$ cat config.mk
export PLATFORM = ihp-sg13g2
export DESIGN_NAME = apb_register_bank
export DESIGN_NICKNAME = d
export VERILOG_FILES = /design/src/rtl/apb_register_bank.sv
export SDC_FILE = /design/constraint.sdc
export NUM_CORES = 1
export LEC_CHECK = 0
export BUFFER_PORTS_ARGS = -buffer_cell sg13g2_buf_4
export CAP_MARGIN = 40
export CORE_ASPECT_RATIO = 1.25
export CORE_MARGIN = 30
export CORE_UTILIZATION = 25
export CTS_CLUSTER_SIZE = 6
export DETAILED_ROUTE_END_ITERATION = 6
export SLEW_MARGIN = 30
export SYNTH_ARGS = -nofsm -noshare
export SYNTH_HDL_FRONTEND = slang
export SYNTH_SLANG_ARGS = --single-unit
$ cat constraint.sdc
create_clock -name pclk -period 12.9 [get_ports pclk]
set_input_delay 0.645 -clock pclk [delete_from_list [all_inputs] [get_ports pclk]]
set_output_delay 0.645 -clock pclk [all_outputs]
set_load 0.05 [all_outputs]
$ cat src/rtl/apb_register_bank.sv
// APB completer with ID, control, transfer/error counters and scratch registers.
// Programmable wait states; all completer outputs are registered.
module apb_register_bank #(
    parameter int          DATA_WIDTH = 32,
    parameter int          ADDR_WIDTH = 10,
    parameter int          NUM_REGS   = 8,
    parameter logic [31:0] ID_VALUE   = 32'h4150_4252
) (
    input  logic                  pclk,
    input  logic                  rst,
    input  logic                  psel,
    input  logic                  penable,
    input  logic                  pwrite,
    input  logic [ADDR_WIDTH-1:0] paddr,
    input  logic [DATA_WIDTH-1:0] pwdata,
    output logic                  pready,
    output logic [DATA_WIDTH-1:0] prdata,
    output logic                  pslverr
);

    localparam int LSB = $clog2(DATA_WIDTH / 8);
    localparam int IW  = ADDR_WIDTH - LSB;
    localparam logic [DATA_WIDTH-1:0] ID_W  = DATA_WIDTH'(ID_VALUE);
    localparam logic [DATA_WIDTH-1:0] ONE_W = DATA_WIDTH'(1);

    typedef enum logic [1:0] {
        S_IDLE,
        S_WAIT,
        S_DONE
    } state_e;

    state_e                state_q, state_d;
    logic [IW-1:0]         idx_q, idx_d;
    logic                  wr_q, wr_d;
    logic [DATA_WIDTH-1:0] wdata_q, wdata_d;
    logic [3:0]            cnt_q, cnt_d;
    logic [3:0]            wait_q, wait_d;
    logic [DATA_WIDTH-1:0] xfer_q, xfer_d;
    logic [DATA_WIDTH-1:0] err_q, err_d;
    logic [DATA_WIDTH-1:0] scratch_q [NUM_REGS];
    logic [DATA_WIDTH-1:0] scratch_d [NUM_REGS];
    logic                  pready_q, pready_d;
    logic [DATA_WIDTH-1:0] prdata_q, prdata_d;
    logic                  pslverr_q, pslverr_d;

    logic                  unused_lsb;
    logic [IW-1:0]         a_idx;
    logic                  a_wr;
    logic [31:0]           a_num;
    logic [31:0]           c_num;
    logic                  a_err;
    logic [DATA_WIDTH-1:0] a_rdata;
    logic                  enter_done;

    assign unused_lsb = ^paddr[LSB-1:0];

    // The decode used when entering DONE: live bus in IDLE, latched copy in WAIT
    assign a_idx = (state_q == S_IDLE) ? paddr[ADDR_WIDTH-1:LSB] : idx_q;
    assign a_wr  = (state_q == S_IDLE) ? pwrite : wr_q;
    assign a_num = 32'(a_idx);
    assign c_num = 32'(idx_q);

    assign a_err = (a_num >= 32'(4 + NUM_REGS)) ||
                   (a_wr && (a_num == 32'd0 || a_num == 32'd2 ||
                             a_num == 32'd3));

    always_comb begin
        a_rdata = '0;
        if (a_num == 32'd0) begin
            a_rdata = ID_W;
        end else if (a_num == 32'd1) begin
            a_rdata = DATA_WIDTH'(wait_q);
        end else if (a_num == 32'd2) begin
            a_rdata = xfer_q;
        end else if (a_num == 32'd3) begin
            a_rdata = err_q;
        end
        for (int i = 0; i < NUM_REGS; i++) begin
            if (a_num == 32'(4 + i)) begin
                a_rdata = scratch_q[i];
            end
        end
    end

    always_comb begin
        state_d    = state_q;
        idx_d      = idx_q;
        wr_d       = wr_q;
        wdata_d    = wdata_q;
        cnt_d      = cnt_q;
        wait_d     = wait_q;
        xfer_d     = xfer_q;
        err_d      = err_q;
        scratch_d  = scratch_q;
        pready_d   = 1'b0;
        prdata_d   = '0;
        pslverr_d  = 1'b0;
        enter_done = 1'b0;

        unique case (state_q)
            S_IDLE: begin
                if (psel && !penable) begin
                    idx_d   = paddr[ADDR_WIDTH-1:LSB];
                    wr_d    = pwrite;
                    wdata_d = pwdata;
                    if (wait_q == 4'd0) begin
                        state_d    = S_DONE;
                        enter_done = 1'b1;
                    end else begin
                        cnt_d   = wait_q;
                        state_d = S_WAIT;
                    end
                end
            end
            S_WAIT: begin
                if (!psel) begin
                    state_d = S_IDLE;
                end else begin
                    cnt_d = cnt_q - 4'd1;
                    if (cnt_q == 4'd1) begin
                        state_d    = S_DONE;
                        enter_done = 1'b1;
                    end
                end
            end
            S_DONE: begin
                state_d = S_IDLE;
                xfer_d  = xfer_q + ONE_W;
                if (pslverr_q) begin
                    err_d = err_q + ONE_W;
                end
                // pslverr_q still describes this transfer, so it gates the commit
                if (wr_q && !pslverr_q) begin
                    if (c_num == 32'd1) begin
                        wait_d = wdata_q[3:0];
                        if (wdata_q[8]) begin
                            xfer_d = '0;
                            err_d  = '0;
                        end
                    end
                    for (int i = 0; i < NUM_REGS; i++) begin
                        if (c_num == 32'(4 + i)) begin
                            scratch_d[i] = wdata_q;
                        end
                    end
                end
            end
            default: state_d = S_IDLE;
        endcase

        if (enter_done) begin
            pready_d  = 1'b1;
            pslverr_d = a_err;
            prdata_d  = (a_wr || a_err) ? '0 : a_rdata;
        end
    end

    always_ff @(posedge pclk or posedge rst) begin
        if (rst) begin
            state_q   <= S_IDLE;
            idx_q     <= '0;
            wr_q      <= 1'b0;
            wdata_q   <= '0;
            cnt_q     <= '0;
            wait_q    <= '0;
            xfer_q    <= '0;
            err_q     <= '0;
            scratch_q <= '{default: '0};
            pready_q  <= 1'b0;
            prdata_q  <= '0;
            pslverr_q <= 1'b0;
        end else begin
            state_q   <= state_d;
            idx_q     <= idx_d;
            wr_q      <= wr_d;
            wdata_q   <= wdata_d;
            cnt_q     <= cnt_d;
            wait_q    <= wait_d;
            xfer_q    <= xfer_d;
            err_q     <= err_d;
            scratch_q <= scratch_d;
            pready_q  <= pready_d;
            prdata_q  <= prdata_d;
            pslverr_q <= pslverr_d;
        end
    end

    assign pready  = pready_q;
    assign prdata  = prdata_q;
    assign pslverr = pslverr_q;

endmodule
==> results.md, run 1 <==
Outcome:
- The run finished, with violations left.
- The final reports fail on max-fanout violations.

Drt:
- The first routing iteration left 866 violations.
- The via total after detailed routing is 13200.
- The first detailed-routing pass ran for 5 iterations.
- In the routed layout, each cell is associated on average with a via count of 7.38.
- The post-route Metal2 wirelength is around 40000 microns.
- After detailed routing, the number of remaining DRC violations is 0.
- The antenna violation net count after detailed routing is 0.
- Dividing the detail-routed wire length by the instance count gives 41.4 microns.
- Wires add up to 74200 microns.
- The Metal3 wirelength from detailed routing is 31300 microns.
- The Metal4 wirelength from detailed routing is 3040 microns.

Timing:
- Setup repair after global routing left no endpoint under its margin.
- In the final timing run, aggregate negative setup slack is 0 ps.
- The final hold violation count came to 0.
- Static timing analysis puts the maximum clock frequency at 336 MHz.
- The clock period minus worst slack is 2980 ps.
- The number of slew-limit violations in the final report is 0.
- After layout, the worst setup slack is 9920 ps.
- The max-fanout violation count was 1.
- At the pin with the least slew margin, the transition time is slightly below 900 ps.
- The post-route clock skew is 13.5 ps.
- Measured against its own limit, the worst slew margin works out to 0.651.
- Setup violations remaining at the end of the flow were counted as 0.
- In the finished design, the share of the clock period the worst path needs comes to 0.231.

Critical path:
- The data required time at the worst endpoint is about 13000 ps.
- The largest individual stage delay along the critical path comes from the cell a221oi_1.
- In this run the critical register-to-register path is launched from state_q[0]$_DFFE_PP0P_.
- In this run the register-to-register setup slack is a little over 10000 ps.
- The terminus of the critical flop-to-flop path is prdata[8]$_DFF_PP0_.
- Along the worst path, the maximum fanout reaches 8.
- The data arrival time of the critical path is 3100 ps.
- The kind of cell with the highest combined delay on the critical path is compound AO/OA/AOI/OAI gates.
- The most frequent cell on the critical path is buf_1.
- The worst setup path is captured at a flop.
- The signal on the critical path passes through buf_4 > nor4_2 > nand3_1 > a221oi_1 > buf_1 > buf_1 > a22oi_1 > and2_1 > a21oi_1.
- For this run, the slowest stage of the critical path takes around 750 ps.
- STA classifies the critical path startpoint as a primary input.
- The number of cells on the worst reg-to-reg path is 9.
- The critical path contains buffers and inverters numbering 3 combined.
- The critical path is of the primary input to flop type.

Global routing:
- The number of antenna violations at the first check in global routing is 0.
- In the global route stage, overall resource usage came out at 0.0520.
- The number of global-route vias before repair is approximately 14000.
- The pin count of the biggest net entering global routing is 17.
- The global-route congestion overflow total is 0.
- The first-pass GRT wire length is around 110000 microns.

Placement:
- Routability-driven placement finished with a final weighted congestion of 0.482.
- The placed cell area is 35000 sq um.
- OpenSTA, run right after detailed placement, puts the worst setup slack at 9690 ps.
- Input and output buffers added on the ports amount to 78.
- The sum of net half-perimeters after detailed placement is approximately 55000 microns.

Clock network:
- The number of hold buffers added after cts is 0.
- The library cell used as clock root buffer is buf_16.
- The clock transition time at the flip-flop clock pins of the worst setup and hold paths is 20 ps.
- The number of gates resized after CTS was 0.
- CTS saw a little over 400 sinks.
- The deepest level of the CTS H-tree is 4.
- The number of CTS-inserted buffers is 85.
- The clock tree from TritonCTS is built.
- The clock tree buffer depth is 3.
- The post-CTS setup-driven buffer insertion count is 0.
- Clock latency on the worst-skew pair, taken at its later pin, is around 330 ps.

Die:
- The initial cell density of the core is 0.251.
- The top-level port count is 81.
- The initialized floorplan defines between 100 and 150 standard-cell rows.
- The floorplan step set the die width to about 390 microns.
- Tap insertion was completed with 0 tapcells.
- In this run the vertical extent of the chip is 472 microns.
- The die covers around 180000 sq um.
- In this run the standard cell core region covers 136000 sq um.

Power:
- Of the total power, registers draw 0.518.
- The design draws 3510 uW.
- The share of power burned in the clock network is 0.441.
- The net load switching power is 567 uW.
- Of the total power, combinational logic draws 0.041.
- For this design the static power due to leakage is 6.31 uW.
- The internal power of the cells totals about 2900 uW.
- Across the VDD grid, the largest voltage drop is 2.04 mV.
- Of the total power, the share spent switching nets is 0.162.
- The power per cell area is 88.9 nW/um^2.

Worst hold path:
- The min-delay analysis places its worst path in the category flop to flop.
- The startpoint identified for the worst hold timing path is wdata_q[15]$_DFFE_PP0P_.
- Along the worst hold path, the cell count comes to 1.
- The worst hold path terminates at wdata_q[15]$_DFFE_PP0P_.

Finish:
- The final core area utilization is 0.291.
- The count of fill cells added during filler insertion is ~8700.
- The number of nets in the layout is about 1800.
- The fraction of layout cells with a size suffix above 1 is 0.117.
- The diode insertion count for antenna repair is 0.
- The most common cell after layout, fill and taps aside is dfrbpq_1.
- The layout-stage area growth over the synthesis result is 15.9%.
- The finished layout cell area is 39400 sq um.
- Leaving out fill and tap cells, the most frequent cells in the layout are 405 x dfrbpq_1, 301 x mux2_1, 201 x buf_1, 135 x a22oi_1, 120 x nor2_1.

Logic synthesis:
- The post-synthesis area per instance is 21.7 sq um.
- Counting every instance in the synthesized netlist gives 1568.
- Counting every net in the synthesized netlist gives between 1500 and 2000.
- The post-synthesis instance area is between 30000 and 40000 sq um.
- The distinct cell type count after synthesis is 39.
- In the post-synthesis netlist, the biggest area contributors are dfrbpq_1 58%, mux2_1 16%, a22oi_1 4.3%.
- The biggest area contributor in the post-synthesis netlist is dfrbpq_1.
- For this run, the number of Yosys warnings is 1.
- In the synthesized netlist the dominant register cell turns out to be dfrbpq_1.
- The area share of the leading cell type in the synthesized netlist is 0.583.
- In this run, synthesis produced a sequential element count of 405.
- The fraction of the yosys area taken by sequential cells is 0.583.

Job:
- Across the run, the number of max-cap violations was 0.
## cell type report
class | instances | area, sq um | share of cell area
timing repair buffer | 279 | 2590 | 0.0657
clock buffer | 98 | 4420 | 0.112
inverter | 28 | 154 | 0.00391
sequential | 405 | 19800 | 0.503
multi-input combinational | 985 | 12400 | 0.315
## metrics by stage
step	hold slack (ps)	std cells
4_1_cts	314	1795
3_3_place_gp	295	1697
6_report	310	1795
3_5_place_dp	306	1697
5_1_grt	321	1795
2_1_floorplan	279	1568
## power groups by stage
stage | Clock [uW] | Sequential, uW | Combinational, uW
4_1_cts | 1540 | 1820 | 144
3_3_place_gp | 0 | 1830 | 138
3_5_place_dp | 0 | 1830 | 142
5_1_grt | 1590 | 1820 | 159
2_1_floorplan | 0 | 1850 | 105
6_report | 1550 | 1820 | 144
## cell families (layout without fill, tap and decap cells)
group / Yosys count / after routing / share of synthesized area
mux: 303 / 303 / 0.162
simple gates: 387 / 387 / 0.103
flops: 405 / 405 / 0.583
compound gates: 238 / 238 / 0.0765
xor+xnor: 57 / 57 / 0.0243
buf+inv: 178 / 405 / 0.0514
## flip-flops by register name (all words and copies together) (netlist names)
name	cells
prdata	32
wait_q	4
scratch_q	256
xfer_q	32
cnt_q	4
state_q	2
wdata_q	32
pslverr	1
pready	1
err_q	32
wr_q	1
idx_q	8
## worst max-delay path by stage
stage                                      start                   end  slack (ps)  cells past startpoint
after floorplan                              rst  cnt_q[0]$_DFFE_PP0P_        5240                      1
after global placement                  paddr[6]   prdata[8]$_DFF_PP0_        9720                      9
after detailed placement                paddr[6]   prdata[8]$_DFF_PP0_        9690                      9
after CTS                               paddr[6]   prdata[8]$_DFF_PP0_       10020                      9
after global routing      state_q[0]$_DFFE_PP0P_   prdata[8]$_DFF_PP0_        9830                      9
final                                   paddr[6]   prdata[8]$_DFF_PP0_        9920                      9
## cell usage after synthesis, types with 7 or more instances
library cell,n
and4_1,13
nand3_1,37
nor3_1,14
nand4_1,19
nor4_1,9
xor2_1,36
xnor2_1,21
dfrbpq_1,405
nand2b_1,9
buf_1,68
and3_1,14
inv_1,27
o21ai_1,25
buf_2,59
and2_1,38
buf_4,7
or2_1,15
buf_8,12
a22oi_1,135
nor2_1,120
a221oi_1,16
mux2_1,301
nor2b_1,11
nand2_1,61
a21oi_1,39
a21oi_2,18
nand3b_1,7
## routing by layer
layer	up-vias	share of wire	global-route usage
Metal4	2	0.041	0.00125
Metal1	6338	-	-
Metal3	401	0.42	0.0779
Metal2	6505	0.54	0.135
Metal5	-	0.00066	0
Note: power is estimated with default switching activity, not from simulation.
==> inputs of run 2 (changes only) <==
Settings changed: ABC_AREA from default to 1.
Clock period 12.9 ns to 2.75 ns, I/O delays scaled along.
==> results.md, run 2 <==
Finish:
- Summing all multi-input logic gate instances after layout gives 12100 sq um.
- The repair_antennas step left the layout with diodes totalling 0.
- The number of flip-flops in the largest register is 256.
- In the layout the commonest cells are 473 x nand2_1, 405 x dfrbpq_1, 366 x o21ai_1, 232 x buf_1, 182 x inv_1.
- The register area is about 20000 sq um.
- The count of fill cells added during filler insertion is 9089.
- After routing the design area is 41300 sq um.
- The layout-stage area growth over the synthesis result is 19.0%.
- The library cell used most frequently in the layout, excluding fill and tap cells, is nand2_1.
- Of the cells placed in the final design, the portion with a size suffix greater than 1 is 0.111.
- At the end of the flow, the number of nets in the layout was 2555.
- The register name with the most flops is scratch_q.
- After the flow finishes, the layout carries non-filler instances totaling 2519.

Logic synthesis:
- The post-synthesis area per instance is 16.0 sq um.
- The yosys synthesis warning count is 1.
- The fraction of the yosys area taken by sequential cells is 0.572.
- Synthesis produced 2169 cells.
- dfrbpq_1 takes more of the synthesized area than any other cell.
- Counting flops and latches in the post-synthesis netlist gives between 400 and 500.
- The distinct cell type count after synthesis is 27.
- Counting instances in the post-synthesis netlist gives the leading cell types as 473 x nand2_1, 405 x dfrbpq_1, 366 x o21ai_1.
- In the synthesized netlist the dominant register cell turns out to be dfrbpq_1.
- The synthesized netlist occupies a cell area of 34700 sq um.
- The post-synth net total is 2216.
- The share of synthesized area in the top cell type comes to 0.572.
- Ranked by total cell area, the synthesized netlist is headed by dfrbpq_1 57%, nand2_1 9.9%, o21ai_1 9.6%.
- The most numerous cell in the Yosys netlist is nand2_1.

Critical path:
- STA classifies the critical path startpoint as a flop.
- The largest fanout of any net on the critical path is 8.
- Among all stages on the critical path, the largest delay is contributed by nand3_1.
- The data arrival time of the critical path is 2570 ps.
- The delay of the slowest cell on the worst path is 530 ps.
- The path type of the worst setup path is flop to flop.
- The nature of the critical path endpoint is a flop.
- The signal on the critical path passes through nor2_2 > buf_1 > nand2b_1 > o21ai_1 > inv_2 > nand3_1 > a21oi_2 > nor2_2 > nand3_1 > buf_8 > buf_1 > a21oi_1.
- For the worst setup path, the data required time is 2930 ps.

Outcome:
- The run finished, with violations left.
- The checks that failed: max-fanout violations.

Drt:
- For this run, design rule violations remaining after detail routing come to 0.
- Once detail routing completed, the nets flagged for antenna violations numbered 0.
- The initial DRC count is 912.
- The detailed-routing iteration count for the pre-antenna-repair pass is 5.
- After detailed routing, the total wire length is between 80000 and 90000 microns.
- The via-per-instance ratio is 6.46.
- The average routed wire per standard cell is ~32 microns.
- Summing over every cut layer, the via total after detailed routing is between 15000 and 20000.

Timing:
- The number of slew-limit violations in the final report came to 0.
- The worst path in the final design needs a cycle of 2380 ps, including I/O delays and setup.
- In this run the tightest slew margin relative to its limit is 0.738.
- Of the available clock period, the critical path in the final layout requires 0.867.
- The final hold violation count is 0.
- The post-route clock skew is 16.1 ps.
- The setup slack after layout is 365 ps.
- The max-fanout violation count is 1.
- The final count of negative-setup-slack endpoints is 0.
- The maximum clock rate is ~420 MHz.
- The worst-margin pin slew is 657 ps.
- Setup repair after global routing left no endpoint under its margin.
- The summed negative setup slack over all endpoints is 0 ps.

Power:
- For this design the ratio of total power to cell area is 397 nW/um^2.
- The leakage power summed over all cells is 6.32 uW.
- VDD sags by at most approximately 7.8 mV.

Die:
- The standard-cell row count is 110.
- The top-level port count is between 80 and 90.
- The region available for standard cell placement spans ~140000 sq um.
- The initial utilization of the core area, before any placement, comes to 0.251.
- The area enclosed by the die boundary is 187000 sq um.
- The floorplan step set the die width to just under 400 microns.
- The floorplan step set the die height to about 480 microns.
- The number of well taps is 0.

Global routing:
- The global-route congestion overflow total is 0.
- For this run, the total global-route usage over all layers was measured as 0.0554.
- The number of antenna violations at the first check in global routing was 0.
- The pin count of the biggest net entering global routing is 17.
- The number of global-route vias before repair is 15900.
- The first-pass GRT wire length is between 100000 and 150000 microns.

Job:
- Max-cap violations in this run came to 0.

Clock network:
- The library cell used as clock root buffer is buf_16.
- The post-cts gate resize count is 0.
- The clock tree from TritonCTS is built.
- The clock sink count is 405.
- The deepest level of the CTS H-tree is 4.
- Counting along the longest clock path gives a buffer depth of 3.
- The clock reaches the later pin of the worst-skew pair after 330 ps.
- TritonCTS created 85 clock buffers.
- The clock transition time at the flip-flop clock pins of the worst setup and hold paths is ~20 ps.

Placement:
- The sum of net half-perimeters after detailed placement is 61600 microns.
- Routability-driven placement finished with a final weighted congestion of 0.470.
- At the placement stage, the worst setup path has a slack of 448 ps.
- Summing all placed instances gives a cell area of roughly 36000 sq um.
- The count of port buffers added during placement is 78.
- After detailed placement, the design holds a cell count of 2381.

Worst hold path:
- The path category of the worst min-delay check is primary input to flop.
==> run 2: changes by cell type after synthesis, moves of 36 or more <==
cell	delta
nor3_1	+70
a22oi_1	-131
nand2_1	+412
nor2_1	+49
nor2b_1	+69
o21ai_1	+341
buf_1	-48
a21oi_1	+75
mux2_1	-299
xor2_1	-36
inv_1	+156
==> run 2: through the flow <==
step,power [uW],hold slack (ps),util
floorplan,8940,237,-
global placement,9170,275,0.262
detailed placement,9180,276,0.262
CTS,16400,1.74,0.299
global route,16700,5.32,0.299
finish,16400,37.1,0.299
==> run 2: cells by family after synthesis <==
family / count (synthesis) / share of synthesized area
DFF: 405 / 0.572
buffers and inverters: 332 / 0.0809
and+or+nand+nor: 935 / 0.215
xor gates and xnor gates: 2 / 0.000836
AOI/OAI and AO/OA: 493 / 0.130
muxes: 2 / 0.00105
==> run 2: power breakdown <==
part | internal (uW) | switching [uW] | total (uW)
sequential | 8370 | 103 | 8480
clock | 5130 | 2110 | 7250
combinational | 230 | 460 | 691
==> run 2: final cells by class <==
cell class                 instances  area share
multi-input combinational       1432       0.292
timing repair buffer             387      0.0937
sequential                       405       0.480
inverter                         197      0.0270
clock buffer                      98       0.107
==> run 2: worst paths after layout <==
| path | slack, ps | endpoint | depth (start not counted) | startpoint |
|---|---|---|---|---|
| worst max-delay path | 370 | prdata[30]$_DFF_PP0_ | 12 | state_q[1]$_DFFE_PP0P_ |
| worst min-delay path | 40 | wdata_q[8]$_DFFE_PP0P_ | 3 | pwdata[8] |
| worst max register to register | 370 | prdata[30]$_DFF_PP0_ | 12 | state_q[1]$_DFFE_PP0P_ |
| worst min register to register | 280 | wait_q[2]$_DFFE_PP0P_ | 2 | wdata_q[2]$_DFFE_PP0P_ |
| max in group asynchronous | 1750 | scratch_q[248]$_DFFE_PP0P_ | 6 | rst |
| min in group asynchronous | 180 | scratch_q[63]$_DFFE_PP0P_ | 3 | rst |
==> run 2: critical path: cells and delay by family (launching register included) <==
family	cells	cell delay [ps]
buffers and inverters	4	660
AND/OR/NAND/NOR	5	1020
AO/OA/AOI/OAI	3	360
flip-flops	1	210
==> run 2: repair_timing <==
item                                   in CTS  in global routing
hold buffers                               40                  0
endpoints found under the hold margin      40                  0
setup buffers                               0                  0
==> run 2: metal layers <==
layer   GRT usage  part of all wire  wire length (microns)  vias up
Metal5          0           0.00022                     18        -
Metal4    0.00270             0.051                   4140        2
Metal3     0.0788              0.39                  32000      473
Metal2      0.147              0.55                  44900     7746
Metal1          -                 -                      -     8063
==> inputs of run 3 (changes only) <==
Settings changed: BUFFER_PORTS_ARGS -buffer_cell sg13g2_buf_4 to default, DONT_BUFFER_PORTS from default to 1, HOLD_SLACK_MARGIN from default to 0.1.
==> results.md, run 3 (synthesized netlist as in run 2, its figures left out) <==
Outcome:
- The flow ran to the end, but the final reports show violations.
- The final reports fail on max-fanout violations.

Die:
- The core region is 138000 sq um.
- In this run the count of I/O pins placed on the die edge is slightly above 80.
- The initial utilization of the core area, before any placement, comes to 0.251.
- The standard-cell row count is 110.
- The floorplan step set the die height to between 400 and 500 microns.
- The floorplan die width is a little under 400 microns.
- The area enclosed by the die boundary is 187000 sq um.
- For this floorplan the total number of well-tap instances is 0.

Timing:
- The max-fanout violation count is 1.
- After routing, the total negative slack on setup checks comes to 0 ps.
- Setup repair after global routing left no endpoint under its margin.
- The worst hold slack is ~200 ps.
- At the pin with the least slew margin, the transition time is 564 ps.
- On the final layout, the worst clock skew is 7.59 ps.
- The post-route clock period utilization is 0.867.
- The final count of negative-setup-slack endpoints is 0.
- Derived from the worst setup path, the maximum achievable clock frequency is 419 MHz.
- The setup slack after layout is between 300 and 400 ps.
- The final hold violation count came to 0.
- After layout, the minimum clock period comes to 2380 ps.
- The number of slew-limit violations in the final report was 0.
- Headroom to the max-slew limit came out at 0.775.

Drt:
- The post-route DRC violation count is 0.
- The count of nets left with antenna violations once routing finished came out at 0.
- The routed layout has 16000 vias.
- The first TritonRoute pass finished after 5 iterations.
- After detailed routing, the average wire length per cell comes to 32.8 microns.
- The final layout contains routed wiring with a total length of 80300 microns.
- The via-per-instance ratio is between 6 and 7.
- The detailed router finished its first iteration with 1127 violations.

Critical path:
- The critical path goes through nor2_2 > buf_1 > nor2_1 > a21oi_2 > inv_1 > nor2_2 > nand3_1 > a21oi_2 > nor2_2 > nand3_1 > buf_2 > buf_1 > nor2_1.
- The delay of the slowest cell on the worst path is between 400 and 500 ps.
- The number of buffer and inverter instances along the worst setup path is 4.
- The largest fanout of any net on the critical path is 8.
- The nature of the critical path endpoint is a flop.
- The first element of the critical path is state_q[1]$_DFFE_PP0P_.
- The kind of cell with the highest combined delay on the critical path is simple AND/OR/NAND/NOR gates.
- The worst setup path is of the flop to flop kind.
- The largest individual stage delay along the critical path comes from the cell nand3_1.
- At the worst endpoint, the required time is just under 3000 ps.
- STA classifies the critical path startpoint as a flop.
- The origin of the critical flop-to-flop path is state_q[1]$_DFFE_PP0P_.
- The most frequent cell on the critical path is nor2_2.
- The data arrival time of the critical path is 2580 ps.

Finish:
- The diode insertion count for antenna repair is 0.
- scratch_q holds more flip-flops than any other register.
- The layout-stage area growth over the synthesis result is 16.0%.
- In the layout the commonest cells are 473 x nand2_1, 405 x dfrbpq_1, 366 x o21ai_1, 249 x buf_1, 182 x inv_1.
- The most common cell after layout, fill and taps aside is nand2_1.
- The count of fill cells added during filler insertion is 9159.
- Summing all multi-input logic gate instances after layout gives 12100 sq um.
- Registers take 19800 sq um.
- The register with the most flip-flops in the layout has around 260 of them.
- For this run, the post-layout net count is 2486.
- Of the cells placed in the final design, the portion with a size suffix greater than 1 is 0.0763.

Global routing:
- The global-route congestion overflow total is 0.
- The first global-routing pass estimated roughly 120000 microns of wire.
- Entering global routing, the biggest net connects 17 pins.
- The number of global-route vias before repair came to roughly 16000.
- The number of antenna violations at the first check in global routing is 1.
- For this run, the total global-route usage over all layers was measured as 0.0553.

Placement:
- The minimum setup slack after placement is 369 ps.
- The global placer's final weighted congestion is ~0.47.
- The HPWL after detailed placement is 61100 microns.
- In this run the tool buffered the top-level ports with 0 buffer cells.

Clock network:
- The clock tree from TritonCTS is built.
- For this design, the sink count on the clock tree is between 400 and 500.
- The post-cts gate resize count is 0.
- The number of CTS-inserted buffers is 85.
- The clock tree buffer depth is 3.
- Clock-pin slew was measured on the worst setup and hold paths at 20 ps.
- The clock tree synthesis step divided the H-tree into 4 levels.
- The cell sitting at the root of the clock tree is a buf_16.
- The latest clock arrival within the worst-skew pair is 320 ps.

Worst hold path:
- The hold path startpoint is paddr[5].
- The path category of the worst min-delay check is primary input to flop.

Power:
- The power per cell area is 407 nW/um^2.
- The total chip power is 16400 uW.
- The analysis attributes to cell leakage a power of ~6.4 uW.
- Across the VDD grid, the largest voltage drop is ~7.3 mV.

Job:
- The number of max-cap violations is 0.
run 3: final cells by class:
cell class | instances | area share
clock buffers | 98 | 0.110
inverters | 197 | 0.0277
multi-input cells | 1432 | 0.299
flip-flops and latches | 405 | 0.493
repair buffers | 318 | 0.0704
run 3: worst paths after layout:
| kind | slack (ps) | depth (start not counted) | end |
|---|---|---|---|
| hold / removal | 200 | 4 | pslverr$_DFF_PP0_ |
| hold reg to reg | 280 | 2 | scratch_q[184]$_DFFE_PP0P_ |
| setup / recovery | 370 | 13 | prdata[27]$_DFF_PP0_ |
| max in group asynchronous | 1430 | 6 | wdata_q[22]$_DFFE_PP0P_ |
| setup reg to reg | 370 | 13 | prdata[27]$_DFF_PP0_ |
| min in group asynchronous | 400 | 2 | prdata[6]$_DFF_PP0_ |
run 3: layer usage:
layer	routed length, microns	track usage	vias up
Metal5	69	0	-
Metal4	4170	0.00164	4
Metal3	31600	0.0778	481
Metal1	-	-	7913
Metal2	44500	0.149	7624
run 3: stage by stage:
stage / instances / util / area, sq um
after detailed placement: 2306 / 0.254 / 35100
after global placement: 2306 / 0.254 / 35100
after global routing: 2450 / 0.291 / 40300
after floorplan: 2169 / - / 34700
final: 2450 / 0.291 / 40300
after CTS: 2450 / 0.291 / 40300
run 3: worst min-delay path: stages:
cell     delay [ps]
a21oi_1          90
o21ai_1         130
nor2_2           50
nor2b_1          50
run 3: timing repair:
item,4_1_cts,5_1_grt
setup buffers,0,0
endpoints found under the hold margin,47,0
hold buffers,46,0
run 3: where the power goes:
group / switching [uW] / internal (uW)
clock network: 2120 / 5130
registers: 101 / 8370
logic: 452 / 206
total: 2670 / 13700
